<file path="src/rtl/fpu_ret_collect.sv">
// fpu_ret_collect: per-lane completion FIFOs for FPU lanes u1/u3/u5,
// retiring up to two completions per cycle to the ROB, round-robin.
// Ports: clk, rst (sync, active high), flush; uN_ret/_en/_id pushes;
// uN_stall back-pressure; out_rdy ack; retN_en/data/id/lane; err_ovf.
module fpu_ret_collect #(
  parameter int DEPTH        = 4,
  parameter int STALL_MARGIN = 2,
  parameter int ID_W         = 9
) (
  input  logic            clk,
  input  logic            rst,
  input  logic            flush,
  input  logic [13:0]     u1_ret,
  input  logic            u1_ret_en,
  input  logic [ID_W-1:0] u1_ret_id,
  input  logic [13:0]     u3_ret,
  input  logic            u3_ret_en,
  input  logic [ID_W-1:0] u3_ret_id,
  input  logic [13:0]     u5_ret,
  input  logic            u5_ret_en,
  input  logic [ID_W-1:0] u5_ret_id,
  output logic            u1_stall,
  output logic            u3_stall,
  output logic            u5_stall,
  input  logic            out_rdy,
  output logic            ret0_en,
  output logic            ret1_en,
  output logic [13:0]     ret0_data,
  output logic [13:0]     ret1_data,
  output logic [ID_W-1:0] ret0_id,
  output logic [ID_W-1:0] ret1_id,
  output logic [1:0]      ret0_lane,
  output logic [1:0]      ret1_lane,
  output logic            err_ovf
);

  localparam int NL = 3;
  localparam int AW = $clog2(DEPTH);
  localparam int EW = 14 + ID_W;
  localparam logic [AW:0] FULL_CNT =
    (AW+1)'(DEPTH);
  localparam logic [AW:0] STALL_TH =
    (AW+1)'(DEPTH - STALL_MARGIN);

  logic [NL-1:0] push;
  logic [EW-1:0] push_ent [NL];

  logic [EW-1:0] mem [NL][DEPTH];
  logic [AW-1:0] head_q [NL];
  logic [AW-1:0] tail_q [NL];
  logic [AW:0]   cnt_q [NL];
  logic [AW:0]   cnt_nxt [NL];
  logic [EW-1:0] head_ent [NL];

  logic [NL-1:0] nempty;
  logic [NL-1:0] full;
  logic [NL-1:0] pop;
  logic [NL-1:0] wr;
  logic [NL-1:0] drop;

  logic [1:0] rr_q;
  logic [1:0] rr_nxt;
  logic [1:0] lst;
  logic [1:0] ord [NL];

  logic       p0_v;
  logic       p1_v;
  logic [1:0] p0_l;
  logic [1:0] p1_l;

  logic          ovf_q;
  logic [NL-1:0] stall_q;

  assign push = {u5_ret_en, u3_ret_en, u1_ret_en};
  assign push_ent[0] = {u1_ret, u1_ret_id};
  assign push_ent[1] = {u3_ret, u3_ret_id};
  assign push_ent[2] = {u5_ret, u5_ret_id};

  always_comb begin
    for (int i = 0; i < NL; i++) begin
      head_ent[i] = mem[i][head_q[i]];
      nempty[i]   = cnt_q[i] != '0;
      full[i]     = cnt_q[i] == FULL_CNT;
    end
  end

  // Scan order starting at rr, wrapping mod 3.
  always_comb begin
    case (rr_q)
      2'd1: begin
        ord[0] = 2'd1;
        ord[1] = 2'd2;
        ord[2] = 2'd0;
      end
      2'd2: begin
        ord[0] = 2'd2;
        ord[1] = 2'd0;
        ord[2] = 2'd1;
      end
      default: begin
        ord[0] = 2'd0;
        ord[1] = 2'd1;
        ord[2] = 2'd2;
      end
    endcase
  end

  // First non-empty lane in scan order gets
  // port 0, the second gets port 1.
  always_comb begin
    p0_v = 1'b0;
    p0_l = 2'd0;
    p1_v = 1'b0;
    p1_l = 2'd0;
    for (int k = 0; k < NL; k++) begin
      if (nempty[ord[k]]) begin
        if (!p0_v) begin
          p0_v = 1'b1;
          p0_l = ord[k];
        end else if (!p1_v) begin
          p1_v = 1'b1;
          p1_l = ord[k];
        end
      end
    end
  end

  // A pop in the same cycle frees a slot,
  // so a push to a full lane still lands.
  always_comb begin
    for (int i = 0; i < NL; i++) begin
      pop[i] = out_rdy &
        ((p0_v & (p0_l == 2'(i))) |
         (p1_v & (p1_l == 2'(i))));
      wr[i]   = push[i] & (~full[i] | pop[i]);
      drop[i] = push[i] & full[i] & ~pop[i];
      if (flush)
        cnt_nxt[i] = '0;
      else
        cnt_nxt[i] = cnt_q[i]
          + (AW+1)'(wr[i])
          - (AW+1)'(pop[i]);
    end
  end

  always_comb begin
    rr_nxt = rr_q;
    lst    = p1_v ? p1_l : p0_l;
    if (flush)
      rr_nxt = 2'd0;
    else if (|pop)
      rr_nxt = (lst == 2'd2) ? 2'd0 : lst + 2'd1;
  end

  always_ff @(posedge clk) begin
    if (rst) begin
      for (int i = 0; i < NL; i++) begin
        head_q[i] <= '0;
        tail_q[i] <= '0;
        cnt_q[i]  <= '0;
      end
      rr_q    <= 2'd0;
      ovf_q   <= 1'b0;
      stall_q <= '0;
    end else begin
      rr_q <= rr_nxt;
      if (!flush && (|drop))
        ovf_q <= 1'b1;
      for (int i = 0; i < NL; i++) begin
        cnt_q[i]   <= cnt_nxt[i];
        stall_q[i] <= cnt_nxt[i] >= STALL_TH;
        if (flush) begin
          head_q[i] <= '0;
          tail_q[i] <= '0;
        end else begin
          if (pop[i])
            head_q[i] <= head_q[i] + AW'(1);
          if (wr[i])
            tail_q[i] <= tail_q[i] + AW'(1);
        end
      end
    end
  end

  always_ff @(posedge clk) begin
    for (int i = 0; i < NL; i++) begin
      if (!rst && !flush && wr[i])
        mem[i][tail_q[i]] <= push_ent[i];
    end
  end

  assign ret0_en   = p0_v;
  assign ret0_lane = p0_v ? p0_l : 2'd0;
  assign ret0_data = p0_v ?
    head_ent[p0_l][EW-1:ID_W] : '0;
  assign ret0_id   = p0_v ?
    head_ent[p0_l][ID_W-1:0] : '0;

  assign ret1_en   = p1_v;
  assign ret1_lane = p1_v ? p1_l : 2'd0;
  assign ret1_data = p1_v ?
    head_ent[p1_l][EW-1:ID_W] : '0;
  assign ret1_id   = p1_v ?
    head_ent[p1_l][ID_W-1:0] : '0;

  assign u1_stall = stall_q[0];
  assign u3_stall = stall_q[1];
  assign u5_stall = stall_q[2];
  assign err_ovf  = ovf_q;

endmodule

</file>
<file path="config.mk">
export PLATFORM = asap7
export DESIGN_NAME = fpu_ret_collect
export DESIGN_NICKNAME = d
export VERILOG_FILES = /design/src/rtl/fpu_ret_collect.sv
export SDC_FILE = /design/constraint.sdc
export NUM_CORES = 1
export LEC_CHECK = 0
export ABC_CLOCK_PERIOD_IN_PS = 340
export BUFFER_PORTS_ARGS = -buffer_cell BUFx2_ASAP7_75t_R
export CAP_MARGIN = 20
export CORE_MARGIN = 1.5
export CORE_UTILIZATION = 48
export CORNER = TC
export CTS_CLUSTER_SIZE = 30
export DETAILED_ROUTE_END_ITERATION = 10
export PLACE_DENSITY_LB_ADDON = 0.3
export SYNTH_ARGS = -nofsm -noshare
export SYNTH_HDL_FRONTEND = slang
export SYNTH_SLANG_ARGS = --single-unit
</file>
<file path="constraint.sdc">
# times in ps, capacitances in fF
create_clock -name clk -period 340 [get_ports clk]
set_input_delay 34 -clock clk [delete_from_list [all_inputs] [get_ports clk]]
set_output_delay 34 -clock clk [all_outputs]
set_load 3 [all_outputs]
</file>
<file path="asap7_excerpts/config.mk">
# From asap7/config.mk (excerpt)
# A value set with ?= is a default, which the design's own settings replace.
export DONT_USE_CELLS          = *x1p*_ASAP7* *xp*_ASAP7*
export DONT_USE_CELLS          += SDF* ICG*
export MIN_ROUTING_LAYER       ?= M2
export MIN_CLK_ROUTING_LAYER   ?= M4
export MAX_ROUTING_LAYER       ?= M7
</file>
<file path="asap7_excerpts/tech.lef">
# From asap7/lef/asap7_tech_1x_201209.lef (excerpt)
LAYER M1
  TYPE ROUTING ;
  DIRECTION VERTICAL ;
  PITCH 0.036 ;
  WIDTH 0.018 ;
END M1
LAYER M2
  TYPE ROUTING ;
  DIRECTION HORIZONTAL ;
  WIDTH 0.018 ;
  PITCH 0.045 0.036 ;
END M2
LAYER M3
  TYPE ROUTING ;
  DIRECTION VERTICAL ;
  PITCH 0.036 ;
  WIDTH 0.018 ;
END M3
LAYER M4
  TYPE ROUTING ;
  DIRECTION HORIZONTAL ;
  PITCH 0.048 ;
  WIDTH 0.024 ;
END M4
LAYER M5
  TYPE ROUTING ;
  DIRECTION VERTICAL ;
  PITCH 0.048 ;
  WIDTH 0.024 ;
END M5
LAYER M6
  TYPE ROUTING ;
  DIRECTION HORIZONTAL ;
  PITCH 0.064 ;
  WIDTH 0.032 ;
END M6
LAYER M7
  TYPE ROUTING ;
  DIRECTION VERTICAL ;
  PITCH 0.064 ;
  WIDTH 0.032 ;
  TYPE ROUTING ;
  DIRECTION VERTICAL ;
END M7
# From asap7/lef/asap7sc7p5t_28_R_1x_220121a.lef (excerpt)
SITE asap7sc7p5t
  CLASS CORE ;
  SIZE 0.054 BY 0.270 ;
END asap7sc7p5t
</file>
<file path="asap7_excerpts/setRC.tcl">
# From asap7/setRC.tcl (excerpt)
# kohm/um and fF/um, for estimates until the routed wires are extracted.
set_layer_rc -layer M2 -resistance 4.62311E-02 -capacitance 1.84542E-01
set_layer_rc -layer M3 -resistance 3.63251E-02 -capacitance 1.53955E-01
set_layer_rc -layer M4 -resistance 2.03083E-02 -capacitance 1.89434E-01
set_layer_rc -layer M5 -resistance 1.93005E-02 -capacitance 1.71593E-01
set_layer_rc -layer M6 -resistance 1.18619E-02 -capacitance 1.76146E-01
set_layer_rc -layer M7 -resistance 1.25311E-02 -capacitance 1.47030E-01
set_wire_rc -signal -resistance 3.23151E-02 -capacitance 1.73323E-01
set_wire_rc -clock -resistance 5.13971E-02 -capacitance 1.44549E-01
</file>
<file path="asap7_excerpts/cells.lib">
/* Excerpt of the cell library that the flow read, with its values unchanged. Cells: for some kinds
   of gate, the type with the most instances after synthesis of run 1. It also covers part of the
   worst setup path after layout of run 1. Some of that path's arcs have their delay table, with
   only the index points near the path's slews and loads. Where several tables fit an arc's edges,
   the slowest sets its delay; tables that set no delay on this path are left out. Further tables
   are examples, with their first few index points only. Units and nominal conditions, the same in
   each file, are given once. Everything else is left out. */
/* asap7/lib/NLDM/asap7sc7p5t_AO_RVT_TT_nldm_211120.lib.gz */
library (asap7sc7p5t_AO_RVT_TT_nldm_211120) {
  delay_model : table_lookup;
  capacitive_load_unit (1,ff);
  leakage_power_unit : "1pW";
  time_unit : "1ps";
  voltage_unit : "1V";
  nom_temperature : 25;
  nom_voltage : 0.7;
  operating_conditions (PVT_0P7V_25C) {
    process : 1;
    temperature : 25;
    voltage : 0.7;
  }
  lu_table_template (delay_template_7x7_x1) {
    variable_1 : input_net_transition;
    variable_2 : total_output_net_capacitance;
  }
  cell (AO21x1_ASAP7_75t_R) {
    area : 0.08748;
    leakage_power () {
      value : 121.333;
    }
    pin (Y) {
      direction : output;
      function : "(A1 * A2) + (B)";
    }
    pin (A1) {
      direction : input;
      capacitance : 0.556025;
    }
    pin (A2) {
      direction : input;
      capacitance : 0.57002;
    }
    pin (B) {
      direction : input;
      capacitance : 0.570737;
    }
  }
  cell (AO32x1_ASAP7_75t_R) {
    area : 0.11664;
    pin (Y) {
      direction : output;
      function : "(A1 * A2 * A3) + (B1 * B2)";
      timing () {
        related_pin : "A3";
        timing_sense : positive_unate;
        timing_type : combinational;
        when : "(A1 * A2 * B1 * !B2)";
        cell_fall (delay_template_7x7_x1) {
          index_1 ("5, 10, 20");
          index_2 ("0.72, 1.44");
          values ( \
            "29.8476, 33.2984", \
            "31.2542, 34.6926", \
            "33.9202, 37.3671" \
          );
        }
      }
    }
    pin (A1) {
      direction : input;
      capacitance : 0.502399;
    }
    pin (A2) {
      direction : input;
      capacitance : 0.416872;
    }
    pin (A3) {
      direction : input;
      capacitance : 0.465327;
    }
    pin (B1) {
      direction : input;
      capacitance : 0.443051;
    }
    pin (B2) {
      direction : input;
      capacitance : 0.401133;
    }
  }
}
/* asap7/lib/NLDM/asap7sc7p5t_INVBUF_RVT_TT_nldm_220122.lib.gz */
library (asap7sc7p5t_INVBUF_RVT_TT_nldm_211120) {
  lu_table_template (delay_template_7x7_x1) {
    variable_1 : input_net_transition;
    variable_2 : total_output_net_capacitance;
  }
  cell (BUFx6f_ASAP7_75t_R) {
    area : 0.1458;
    pin (Y) {
      direction : output;
      function : "A";
      timing () {
        related_pin : "A";
        timing_sense : positive_unate;
        timing_type : combinational;
        cell_fall (delay_template_7x7_x1) {
          index_1 ("10, 20, 40, 80");
          index_2 ("2.88, 5.76");
          values ( \
            "17.6858, 19.9362", \
            "21.2604, 23.4789", \
            "27.2737, 29.6023", \
            "35.5785, 38.1133" \
          );
        }
      }
    }
    pin (A) {
      direction : input;
      capacitance : 1.20287;
    }
  }
  cell (INVx1_ASAP7_75t_R) {
    area : 0.04374;
    leakage_power () {
      value : 51.1588;
    }
    pin (Y) {
      direction : output;
      function : "!A";
    }
    pin (A) {
      direction : input;
      capacitance : 0.619928;
    }
  }
}
/* asap7/lib/NLDM/asap7sc7p5t_SEQ_RVT_TT_nldm_220123.lib */
library (asap7sc7p5t_SEQ_RVT_TT_nldm_220123) {
  lu_table_template (delay_template_7x7) {
    variable_1 : input_net_transition;
    variable_2 : total_output_net_capacitance;
  }
  power_lut_template (passive_power_template_7x1) {
    variable_1 : input_transition_time;
  }
  cell (DFFHQNx1_ASAP7_75t_R) {
    area : 0.2916;
    leakage_power () {
      value : 229.737;
    }
    pin (QN) {
      direction : output;
      function : "IQN";
      timing () {
        related_pin : "CLK";
        timing_sense : non_unate;
        timing_type : rising_edge;
        cell_rise (delay_template_7x7) {
          index_1 ("10, 20");
          index_2 ("2.88, 5.76");
          values ( \
            "61.4278, 74.7336", \
            "64.6866, 77.9935" \
          );
        }
      }
    }
    pin (CLK) {
      direction : input;
      capacitance : 0.474736;
      internal_power () {
        when : "(!D * !QN)";
        fall_power (passive_power_template_7x1) {
          index_1 ("5, 10");
          values ( \
            "0.573837, 0.570405" \
          );
        }
      }
    }
    pin (D) {
      direction : input;
      capacitance : 0.558822;
    }
    ff (IQN,IQNN) {
      clocked_on : "CLK";
      next_state : "!D";
    }
  }
}
/* asap7/lib/NLDM/asap7sc7p5t_SIMPLE_RVT_TT_nldm_211120.lib.gz */
library (asap7sc7p5t_SIMPLE_RVT_TT_nldm_211120) {
  lu_table_template (delay_template_7x7_x1) {
    variable_1 : input_net_transition;
    variable_2 : total_output_net_capacitance;
  }
  cell (AND4x1_ASAP7_75t_R) {
    area : 0.10206;
    leakage_power () {
      value : 92.1278;
    }
    pin (Y) {
      direction : output;
      function : "(A * B * C * D)";
    }
    pin (A) {
      direction : input;
      capacitance : 0.59462;
    }
    pin (B) {
      direction : input;
      capacitance : 0.552521;
    }
    pin (C) {
      direction : input;
      capacitance : 0.549304;
    }
    pin (D) {
      direction : input;
      capacitance : 0.567779;
    }
  }
  cell (NAND3x1_ASAP7_75t_R) {
    area : 0.16038;
    pin (Y) {
      direction : output;
      function : "(!A) + (!B) + (!C)";
      timing () {
        related_pin : "A";
        timing_sense : negative_unate;
        timing_type : combinational;
        cell_fall (delay_template_7x7_x1) {
          index_1 ("40, 80");
          index_2 ("2.88, 5.76");
          values ( \
            "22.8364, 32.2364", \
            "29.0211, 41.6064" \
          );
        }
      }
    }
    pin (A) {
      direction : input;
      capacitance : 1.29358;
    }
    pin (B) {
      direction : input;
      capacitance : 1.26033;
    }
    pin (C) {
      direction : input;
      capacitance : 1.208;
    }
  }
  cell (OR2x2_ASAP7_75t_R) {
    area : 0.08748;
    pin (Y) {
      direction : output;
      function : "(A) + (B)";
      timing () {
        related_pin : "A";
        timing_sense : positive_unate;
        timing_type : combinational;
        cell_fall (delay_template_7x7_x1) {
          index_1 ("10, 20, 40");
          index_2 ("1.44, 2.88");
          values ( \
            "24.6665, 28.09", \
            "27.2694, 30.695", \
            "31.9169, 35.3714" \
          );
        }
      }
    }
    pin (A) {
      direction : input;
      capacitance : 0.506717;
    }
    pin (B) {
      direction : input;
      capacitance : 0.520764;
    }
  }
}
</file>
# Yosys cells after proc, flatten, opt, wreduce, memory -nomap -nowiden
# Memories as Yosys holds them, arrays and structs flattened.
# Index checks and enable logic that the tools add are counted.
[totals]
regBits = 6
input_bits = 76
word_cells = 225
memories = 4
ramBits = 297
[op_classes]
reduce_logical = 18
n_eq_ne = 10
bitwise = 53
n_lt_le_gt_ge = 17
n_addsub = 13
muxes = 107
[mem_list]
columns = ["name", "depth", "word_bits", "rd", "rd_clocked_by_memory_dff", "wr", "line_no", "source"]
rows = [
  ["mem", 3, 92, 3, 0, 3, "48", "logic [EW-1:0] mem [NL][DEPTH];"],
  ["cnt_q", 3, 3, 3, 0, 3, "51", "logic [AW:0] cnt_q [NL];"],
  ["head_q", 3, 2, 3, 0, 3, "49", "logic [AW-1:0] head_q [NL];"],
  ["tail_q", 3, 2, 3, 0, 3, "50", "logic [AW-1:0] tail_q [NL];"],
]
[ops]
columns = ["cell", "count"]
rows = [
  ["two-way mux 23 bit", 13],
  ["two-way mux 92 bit", 3],
  ["binary-select mux 23 bit (select 2 bit)", 5],
  ["demux 23 bit (select 2 bit)", 3],
  ["two-way mux 2 bit", 26],
  ["two-way mux 1 bit", 43],
  ["two-way mux 14 bit", 2],
  ["greater-or-equal comparator 3 bit (second input constant)", 8],
  ["inverter 2 -> 3 bit", 8],
  ["bitwise OR 1 bit", 21],
  ["bitwise AND 1 bit", 18],
  ["two-way mux 3 bit", 6],
  ["two-way mux 9 bit", 2],
  ["adder 2 x 1 -> 2 bit (second input constant)", 7],
  ["one-hot mux 6 bit (2 select lines)", 1],
  ["adder 3 x 1 -> 3 bit", 3],
  ["== test 3 bit (second input constant)", 3],
  ["greater-or-equal comparator 3 x 2 -> 1 bit (second input constant)", 3],
  ["< comparator 2 x 3 -> 1 bit (second input constant)", 3],
  ["< comparator 3 x 1 -> 1 bit (second input constant)", 3],
  ["nonzero test 3 bit", 3],
  ["subtractor 3 x 1 -> 3 bit", 3],
  ["== test 2 bit (second input constant)", 4],
  ["logical AND 1 bit", 8],
  ["other kinds (7)", 19],
]

# Depth between registers and ports, before layout
# Gate-level depths: netlist of run 1.
[depth]
ltp_word = 21
depth_mapped = 11
mapped_depth_nobuf = 9

# Worst setup path after synthesis of run 1
# No wires, ideal clock.
[synth_path]
path_kind = "register to register"
from = "mem cnt_q[0][5] (netlist name)"
to = "reg stall_q[2]"
required_time_ps = 320.0
arrival_ps = 326.1
stages_incl_launch_ff = 10
setup_slack_ps = -6.1
path_buffers = 1
setup_time_ps = 20.0
path_cell_list = "DFFHQNx1 > AO33x2 > OA211x2 > BUFx6f > OA21x2 > NAND2x1 > FAx1 > XOR2x2 > XNOR2x2 > AO21x1"
[synth_lines]
columns = ["element", "line_no", "source"]
rows = [
  ["start: declaration", "51", ""],
  ["end signal: assignment", "164", "stall_q <= '0;"],
  ["end signal: indexed assignment", "171", "stall_q[i] <= cnt_nxt[i] >= STALL_TH;"],
  ["end: declaration", "72", "logic [NL-1:0] stall_q;"],
]

# The excerpt's cells in the synthesized netlist of run 1
[synth_cell_usage]
columns = ["lib_cell", "count", "total_area_um2"]
rows = [
  ["AO21x1", 337, 29.481],
  ["DFFHQNx1", 303, 88.355],
  ["INVx1", 236, 10.323],
  ["AND4x1", 185, 18.881],
  ["OR2x2", 73, 6.386],
  ["AO32x1", 47, 5.482],
  ["BUFx6f", 10, 1.458],
  ["NAND3x1", 3, 0.481],
  ["types not in the excerpt (31)", 701, 69.926],
  ["all cells", 1895, 230.772],
]

# Worst setup path after layout of run 1, arc by arc
# With extracted wires. A load is pins plus wire; the timer also models wire resistance, so a delay can differ from the table's value at that load.
[layout_launch]
path_kind = "register to output"
launch_clock_arrival_ps = 88.6
[layout_arcs]
columns = ["lib_cell", "pins", "edge_in_out", "input_wire_delay_ps", "input_transition_ps", "load_cap_fF", "arc_delay_ps"]
rows = [
  ["DFFHQNx1", "CLK -> QN", "rise -> rise", 0.0, 16.7, 3.90, 68.2],
  ["NAND3x1", "A -> Y", "rise -> fall", 0.3, 46.8, 2.89, 23.8],
  ["BUFx6f", "A -> Y", "fall -> fall", 0.3, 30.8, 4.35, 25.4],
  ["AO21x1", "B -> Y", "fall -> fall", 0.8, 11.0, 0.53, 21.5],
  ["AO221x2", "B2 -> Y", "fall -> fall", 0.0, 8.6, 9.35, 52.2],
  ["BUFx12f", "A -> Y", "fall -> fall", 0.8, 43.5, 17.85, 30.5],
  ["OR2x2", "A -> Y", "fall -> fall", 7.1, 29.2, 0.61, 27.4],
  ["AO32x1", "A3 -> Y", "fall -> fall", 0.1, 8.6, 0.97, 32.0],
  ["BUFx3", "A -> Y", "fall -> fall", 0.1, 13.6, 3.15, 22.1],
]
[layout_path_end]
arrival_ps = 401.6
required_time_ps = 306.0
setup_slack_ps = -95.6

==> impl_metrics.json, run 1 <==
{
  "hold_start": "u3_ret[2]",
  "ctsRootBufferMaster": "BUFx8",
  "synth-simple-area-share_pct": 24.6,
  "drc": 0,
  "path_class": "register to output pin",
  "synth_top_area_cell": "DFFHQNx1",
  "synthXorXnorAreaFrac_pct": 1.11,
  "synth.most_common_cell": "AO21x1",
  "pwr-share-clk_pct": 23.3,
  "switching_power_uw": 1060,
  "synth-adder-area-share_pct": 0.322,
  "p_total_uw": 3360,
  "start_kind": "register",
  "syn_nets": 1974,
  "maxSlewHeadroom_pct": 65.0,
  "fin_crit_ps": 436,
  "die_area_um2": 621,
  "synth_common_cells": "337 x AO21x1, 303 x DFFHQNx1, 236 x INVx1",
  "finalSetupViolCount": 146,
  "hp-class": "primary input to register",
  "cts_made_buffers": 18,
  "track_usage_pct": 10.8,
  "fmax_ghz": 2.30,
  "ys_seq_elements": 303,
  "ios": 132,
  "place.gp.congestion": 0.580,
  "holdWs_ps": 2.13,
  "reg2regPathDepth": 11,
  "yosysSeqAreaShare_pct": 38.3,
  "maxSlewViolCount": 0,
  "worstMarginPinSlew_ps": 112,
  "port_buffers": 131,
  "fin_util_pct": 58.1,
  "hold_depth": 4,
  "die_h_um": 24.9,
  "ys.warnings.count": 3,
  "area_growth_pct": 19.0,
  "cts_tree": "built",
  "skew_ps": 8.35,
  "p_sw_share_pct": 31.4,
  "drive_above_1_share_pct": 35.2,
  "start_util_pct": 48.9,
  "ant_nets": 0,
  "grt_pass1_wl_um": 8630,
  "crit_arrival_ps": 402,
  "dp_worst_setup_slack_ps": -4.92,
  "fp-row-count": 80,
  "synthCells": 1895,
  "grt_pass1_vias": 16100,
  "dieWidth_um": 24.9,
  "placed_cell_area_um2": 243,
  "outcome": "finished, violations left",
  "dp_hpwl_um": 4000,
  "core_um2": 472,
  "synth_top_cells_by_area": "DFFHQNx1 38%, AO21x1 13%, AND4x1 8.2%",
  "grt_overflow_total": 0,
  "maxCapViolations": 0,
  "avgSynthCellArea_um2": 0.122,
  "r2r_end": "mem[0][226]",
  "critPathCaptureType": "output pin",
  "p_seq_share_pct": 43.8,
  "syn-cell-area_um2": 231,
  "async_flop_share_pct": 0,
  "drt_iter0_drc": 412,
  "comb_power_share_pct": 33.0,
  "synthDominantCellAreaShare_pct": 38.3,
  "ir_worst_vdd_mv": 9.23,
  "nets": 2280,
  "hold-path-endpoint": "mem[0][149]",
  "r2r_start": "cnt_q[0][2]",
  "final.period_utilization_pct": 128,
  "clkTransAtPathRegs_ps": 18,
  "via_count": 18600,
  "synth_top_flop_cell": "DFFHQNx1",
  "synth_comb_area_leader": "compound AO/OA/AOI/OAI gates",
  "grt_max_degree": 45,
  "cp.required_ps": 306,
  "violations": "negative setup slack",
  "clock_sinks": 303,
  "viasPerCell": 7.82,
  "yosysUniqueCellTypes": 39,
  "p_leak_uw": 0.283,
  "clk_latency_ps": 90,
  "grt_setup_unrepaired": "true",
  "layout_setup_ws_ps": -95.6,
  "htreeDepth": 1,
  "wire_per_inst_um": 2.57,
  "ff2ff_setup_slack_ps": -31,
  "cts_buffer_depth": 3,
  "drt_wl_total_um": 6090,
  "intPower_uw": 2310,
  "hold_violations": 0,
  "synth_compound_area_share_pct": 24.8,
  "crit_fanout": 18,
  "power_density_nw_per_um2": 12200,
  "first_pass_iters": 6,
  "final_cell_area_um2": 275,
  "n_antenna_cell": 0
}
==> placed cells by master (no fill, tap or decap), drive strengths merged, types with 31 or more instances in the layout <==
cell type	count
AND4	186
AO21	354
AO32	47
BUF	476
DFFHQN	303
INV	243
NAND2	145
NOR2	121
OA211	103
OAI21	31
OR2	73
==> final cells by class <==
cell class | instances | area [µm²]
Fill cell | 2479 | 198
Clock inverter | 7 | 0.860
Clock buffer | 25 | 6.27
Inverter | 237 | 10.4
Multi-Input combinational cell | 1190 | 120
Tap cell | 160 | 4.67
Sequential cell | 303 | 88.4
Timing Repair Buffer | 451 | 43.5
==> layer usage <==
| metal | track usage, % | vias up | wire, µm | share of wire (%) |
|---|---|---|---|---|
| M2 | 26.2 | 9955 | 2260 | 37 |
| M5 | 1.82 | 2 | 142 | 2.3 |
| M3 | 21.8 | 1375 | 2920 | 48 |
| M1 | - | 7098 | - | - |
| M4 | 2.63 | 134 | 767 | 13 |
| M7 | 0 | - | 0 | 0 |
| M6 | 0 | 2 | 0 | 0 |
==> worst max-delay path by stage <==
stage | start | endpoint | slack (ps) | cells after the start
5_1_grt | cnt_q[0][0] | ret1_id[2] | -105 | 8
4_1_cts | cnt_q[0][0] | ret1_id[2] | -96 | 8
3_3_place_gp | cnt_q[0][0] | ret1_id[2] | 2 | 8
3_5_place_dp | cnt_q[0][2] | stall_q[0] | -5 | 10
2_1_floorplan | cnt_q[0][5] | stall_q[2] | -3 | 9
6_report | cnt_q[0][1] | ret0_id[3] | -96 | 8
==> flip-flops by register name (all words and copies together), names as in the netlist <==
register,count
tail_q,6
err_ovf,1
head_q,6
stall_q,3
rr_q,2
cnt_q,9
mem,276
==> worst max-delay path, cell delays in order, from the launching register on <==
cell      delay, ps
DFFHQNx1         68
NAND3x1          24
BUFx6f           25
AO21x1           22
AO221x2          52
BUFx12f          30
OR2x2            27
AO32x1           32
BUFx3            22
==> through the flow <==
| step | cells | TNS, ps |
|---|---|---|
| floorplan | 1895 | -4.77 |
| global placement | 2139 | 0 |
| detailed placement | 2139 | -8.71 |
| CTS | 2332 | -4348 |
| global route | 2373 | -7475 |
| finish | 2373 | -6353 |
==> power groups by stage <==
stage / logic [µW] / clock network (µW) / registers (µW)
after global placement: 978 / 0 / 1500
after floorplan: 761 / 0 / 1490
after CTS: 1070 / 783 / 1470
final: 1110 / 783 / 1470
after global routing: 1150 / 811 / 1480
after detailed placement: 986 / 0 / 1500
==> cell families (layout without fill, tap and decap cells) <==
group,Yosys count,count (layout)
DFF,303,303
and+or+nand+nor,593,595
buffers and inverters,404,720
xor gates and xnor gates,16,16
adders and majority gates,4,4
AOI/OAI and AO/OA,575,575
==> repair_timing <==
| action | 4_1_cts | 5_1_grt |
|---|---|---|
| hold buffers | 145 | 0 |
| hold endpoints to repair | 284 | 0 |
| resized for setup | 77 | 133 |
| setup buffers | 13 | 22 |
| pin swaps | 15 | 41 |
| setup endpoints to repair | 55 | 223 |
| cloned | 3 | 21 |
(Power assumes the default switching activity.)
==> run 2: changes to the inputs <==
--- a/config.mk
+++ b/config.mk
@@ -11,6 +11,7 @@
 export CORE_MARGIN = 1.5
 export CORE_UTILIZATION = 48
 export CORNER = TC
+export CTS_BUF_LIST = BUFx8_ASAP7_75t_R BUFx16f_ASAP7_75t_R
 export CTS_CLUSTER_SIZE = 30
 export DETAILED_ROUTE_END_ITERATION = 10
 export PLACE_DENSITY_LB_ADDON = 0.3
==> impl_metrics.json, run 2 (same netlist as run 1, synthesis figures left out) <==
{
  "first_pass_iters": 5,
  "clock_sinks": 303,
  "fillers": 2435,
  "wl_m2_um": 2300,
  "ant_nets": 0,
  "die_h_um": 24.9,
  "m4_wirelength_um": 829,
  "slowest_stage": "DFFHQNx1",
  "fin_crit_ps": 440,
  "grt_pass1_wl_um": 8680,
  "cp.required_ps": 306,
  "viasPerCell": 7.86,
  "drive_above_1_share_pct": 36.1,
  "path_cells": "NAND3x1, BUFx6f, AO21x1, AO221x2, BUFx6f, BUFx12f, OR2x2, AO32x1, BUFx3",
  "maxSlewViolCount": 0,
  "grt_pass1_vias": 16100,
  "holdWs_ps": 1.70,
  "layout_setup_ws_ps": -99.7,
  "crit_arrival_ps": 406,
  "hp-class": "primary input to register",
  "start_util_pct": 48.9,
  "drt_wl_total_um": 6320,
  "finalNonFillerCells": 2414,
  "ir_worst_vdd_mv": 9.10,
  "via_count": 19000,
  "cts_made_buffers": 18,
  "cp_num_buf_inv": 4,
  "dp_cells": 2139,
  "power_density_nw_per_um2": 12200,
  "ff2ff_setup_slack_ps": -28,
  "r2r_start": "cnt_q[0][2]",
  "path_class": "register to output pin",
  "area_growth_pct": 21.5,
  "final.period_utilization_pct": 129,
  "skew_ps": 8.78,
  "clk_latency_ps": 90,
  "start_kind": "register",
  "n_antenna_cell": 0,
  "drc": 0,
  "r2r_end": "mem[0][215]",
  "cts_buffer_depth": 3,
  "hold_depth": 4,
  "core_um2": 472,
  "critPathCaptureType": "output pin",
  "clkTransAtPathRegs_ps": 19,
  "ios": 132,
  "maxCapViolations": 0,
  "dp_worst_setup_slack_ps": -4.92,
  "fp-row-count": 80,
  "reg2regPathDepth": 11,
  "track_usage_pct": 10.9,
  "final_cell_mix": "337 x AO21x1, 299 x DFFHQNx1, 237 x INVx1",
  "worstMarginPinSlew_ps": 117,
  "crit_fanout": 7,
  "fin_util_pct": 59.4,
  "hold_violations": 0,
  "finalSetupViolCount": 230,
  "hold_start": "u3_ret[3]",
  "final_common_cell": "AO21x1",
  "dp_hpwl_um": 4000,
  "grt_max_degree": 45,
  "grt_setup_unrepaired": "true",
  "maxSlewHeadroom_pct": 63.3,
  "hold-path-endpoint": "mem[0][150]",
  "path_delay_family": "compound AO/OA/AOI/OAI gates",
  "cts_tree": "built",
  "wire_per_inst_um": 2.62,
  "port_buffers": 131,
  "nets": 2321,
  "place.gp.congestion": 0.580,
  "crit_path_frequent_cell": "BUFx6f",
  "ctsRootBufferMaster": "BUFx8",
  "htreeDepth": 1,
  "top_layer": "M5",
  "violations": "negative setup slack",
  "grt_overflow_total": 0,
  "wl_m3_um": 3050,
  "drt_iter0_drc": 415,
  "p_leak_uw": 0.298,
  "dieWidth_um": 24.9,
  "slowest_delay_ps": 66,
  "largest_reg_flops": 276,
  "fmax_ghz": 2.27,
  "die_area_um2": 621,
  "outcome": "finished, violations left"
}
[run 2: worst reg2reg max path, stage delays in order (launching register included)]
cell      delay (ps)
DFFHQNx1          59
BUFx3             26
BUFx3             18
AO33x2            44
OA211x2           42
BUFx6f            24
BUFx6f            17
OA211x2           44
BUFx6f            29
BUFx12f           23
NOR2x2            11
AO21x1            17
[run 2: layout make-up]
class	count	area [µm²]	area share (%)
clock inverter	9	0.948	0.338
sequential	303	88.4	31.5
inverter	237	10.4	3.72
timing repair buffer	490	49.0	17.5
tap	160	4.67	1.66
clock buffer	23	6.36	2.27
multi-input combinational	1192	121	43.0
[run 2: worst max-delay path by stage]
stage                     start       endpoint  depth (start not counted)
floorplan           cnt_q[0][5]     stall_q[2]                          9
global placement    cnt_q[0][0]     ret1_id[2]                          8
detailed placement  cnt_q[0][2]     stall_q[0]                         10
CTS                 cnt_q[0][1]     ret1_id[2]                          8
global route        cnt_q[0][0]  ret0_data[11]                          9
finish              cnt_q[0][0]   ret0_data[2]                          9
[run 2: report_power, final]
| group | total (µW) | internal [µW] | switching (µW) |
|---|---|---|---|
| sequential | 1470 | 1350 | 120 |
| combinational | 1150 | 591 | 557 |
| clock | 798 | 404 | 393 |
| total | 3410 | 2340 | 1070 |
[run 2: metrics by stage]
step	TNS, ps	power [µW]	cell area, µm²
floorplan	-4.77	2250	231
global placement	0	2480	243
detailed placement	-8.71	2490	243
CTS	-4375	3340	265
global route	-7692	3490	280
finish	-6145	3410	280
[run 2: per-layer routing]
metal  global-route usage, %  vias up
M7                         0        -
M6                         0        0
M5                      1.80        0
M4                      2.77      141
M3                      22.0     1449
M2                      26.2    10200
M1                         -     7182
[run 2: what timing repair did]
item,4_1_cts,5_1_grt
hold buffers,142,4
setup buffers,17,45
cloned,5,37
pin swaps,44,122
resized for setup,95,179
endpoints found under the setup margin,55,299
endpoints found under the hold margin,284,7
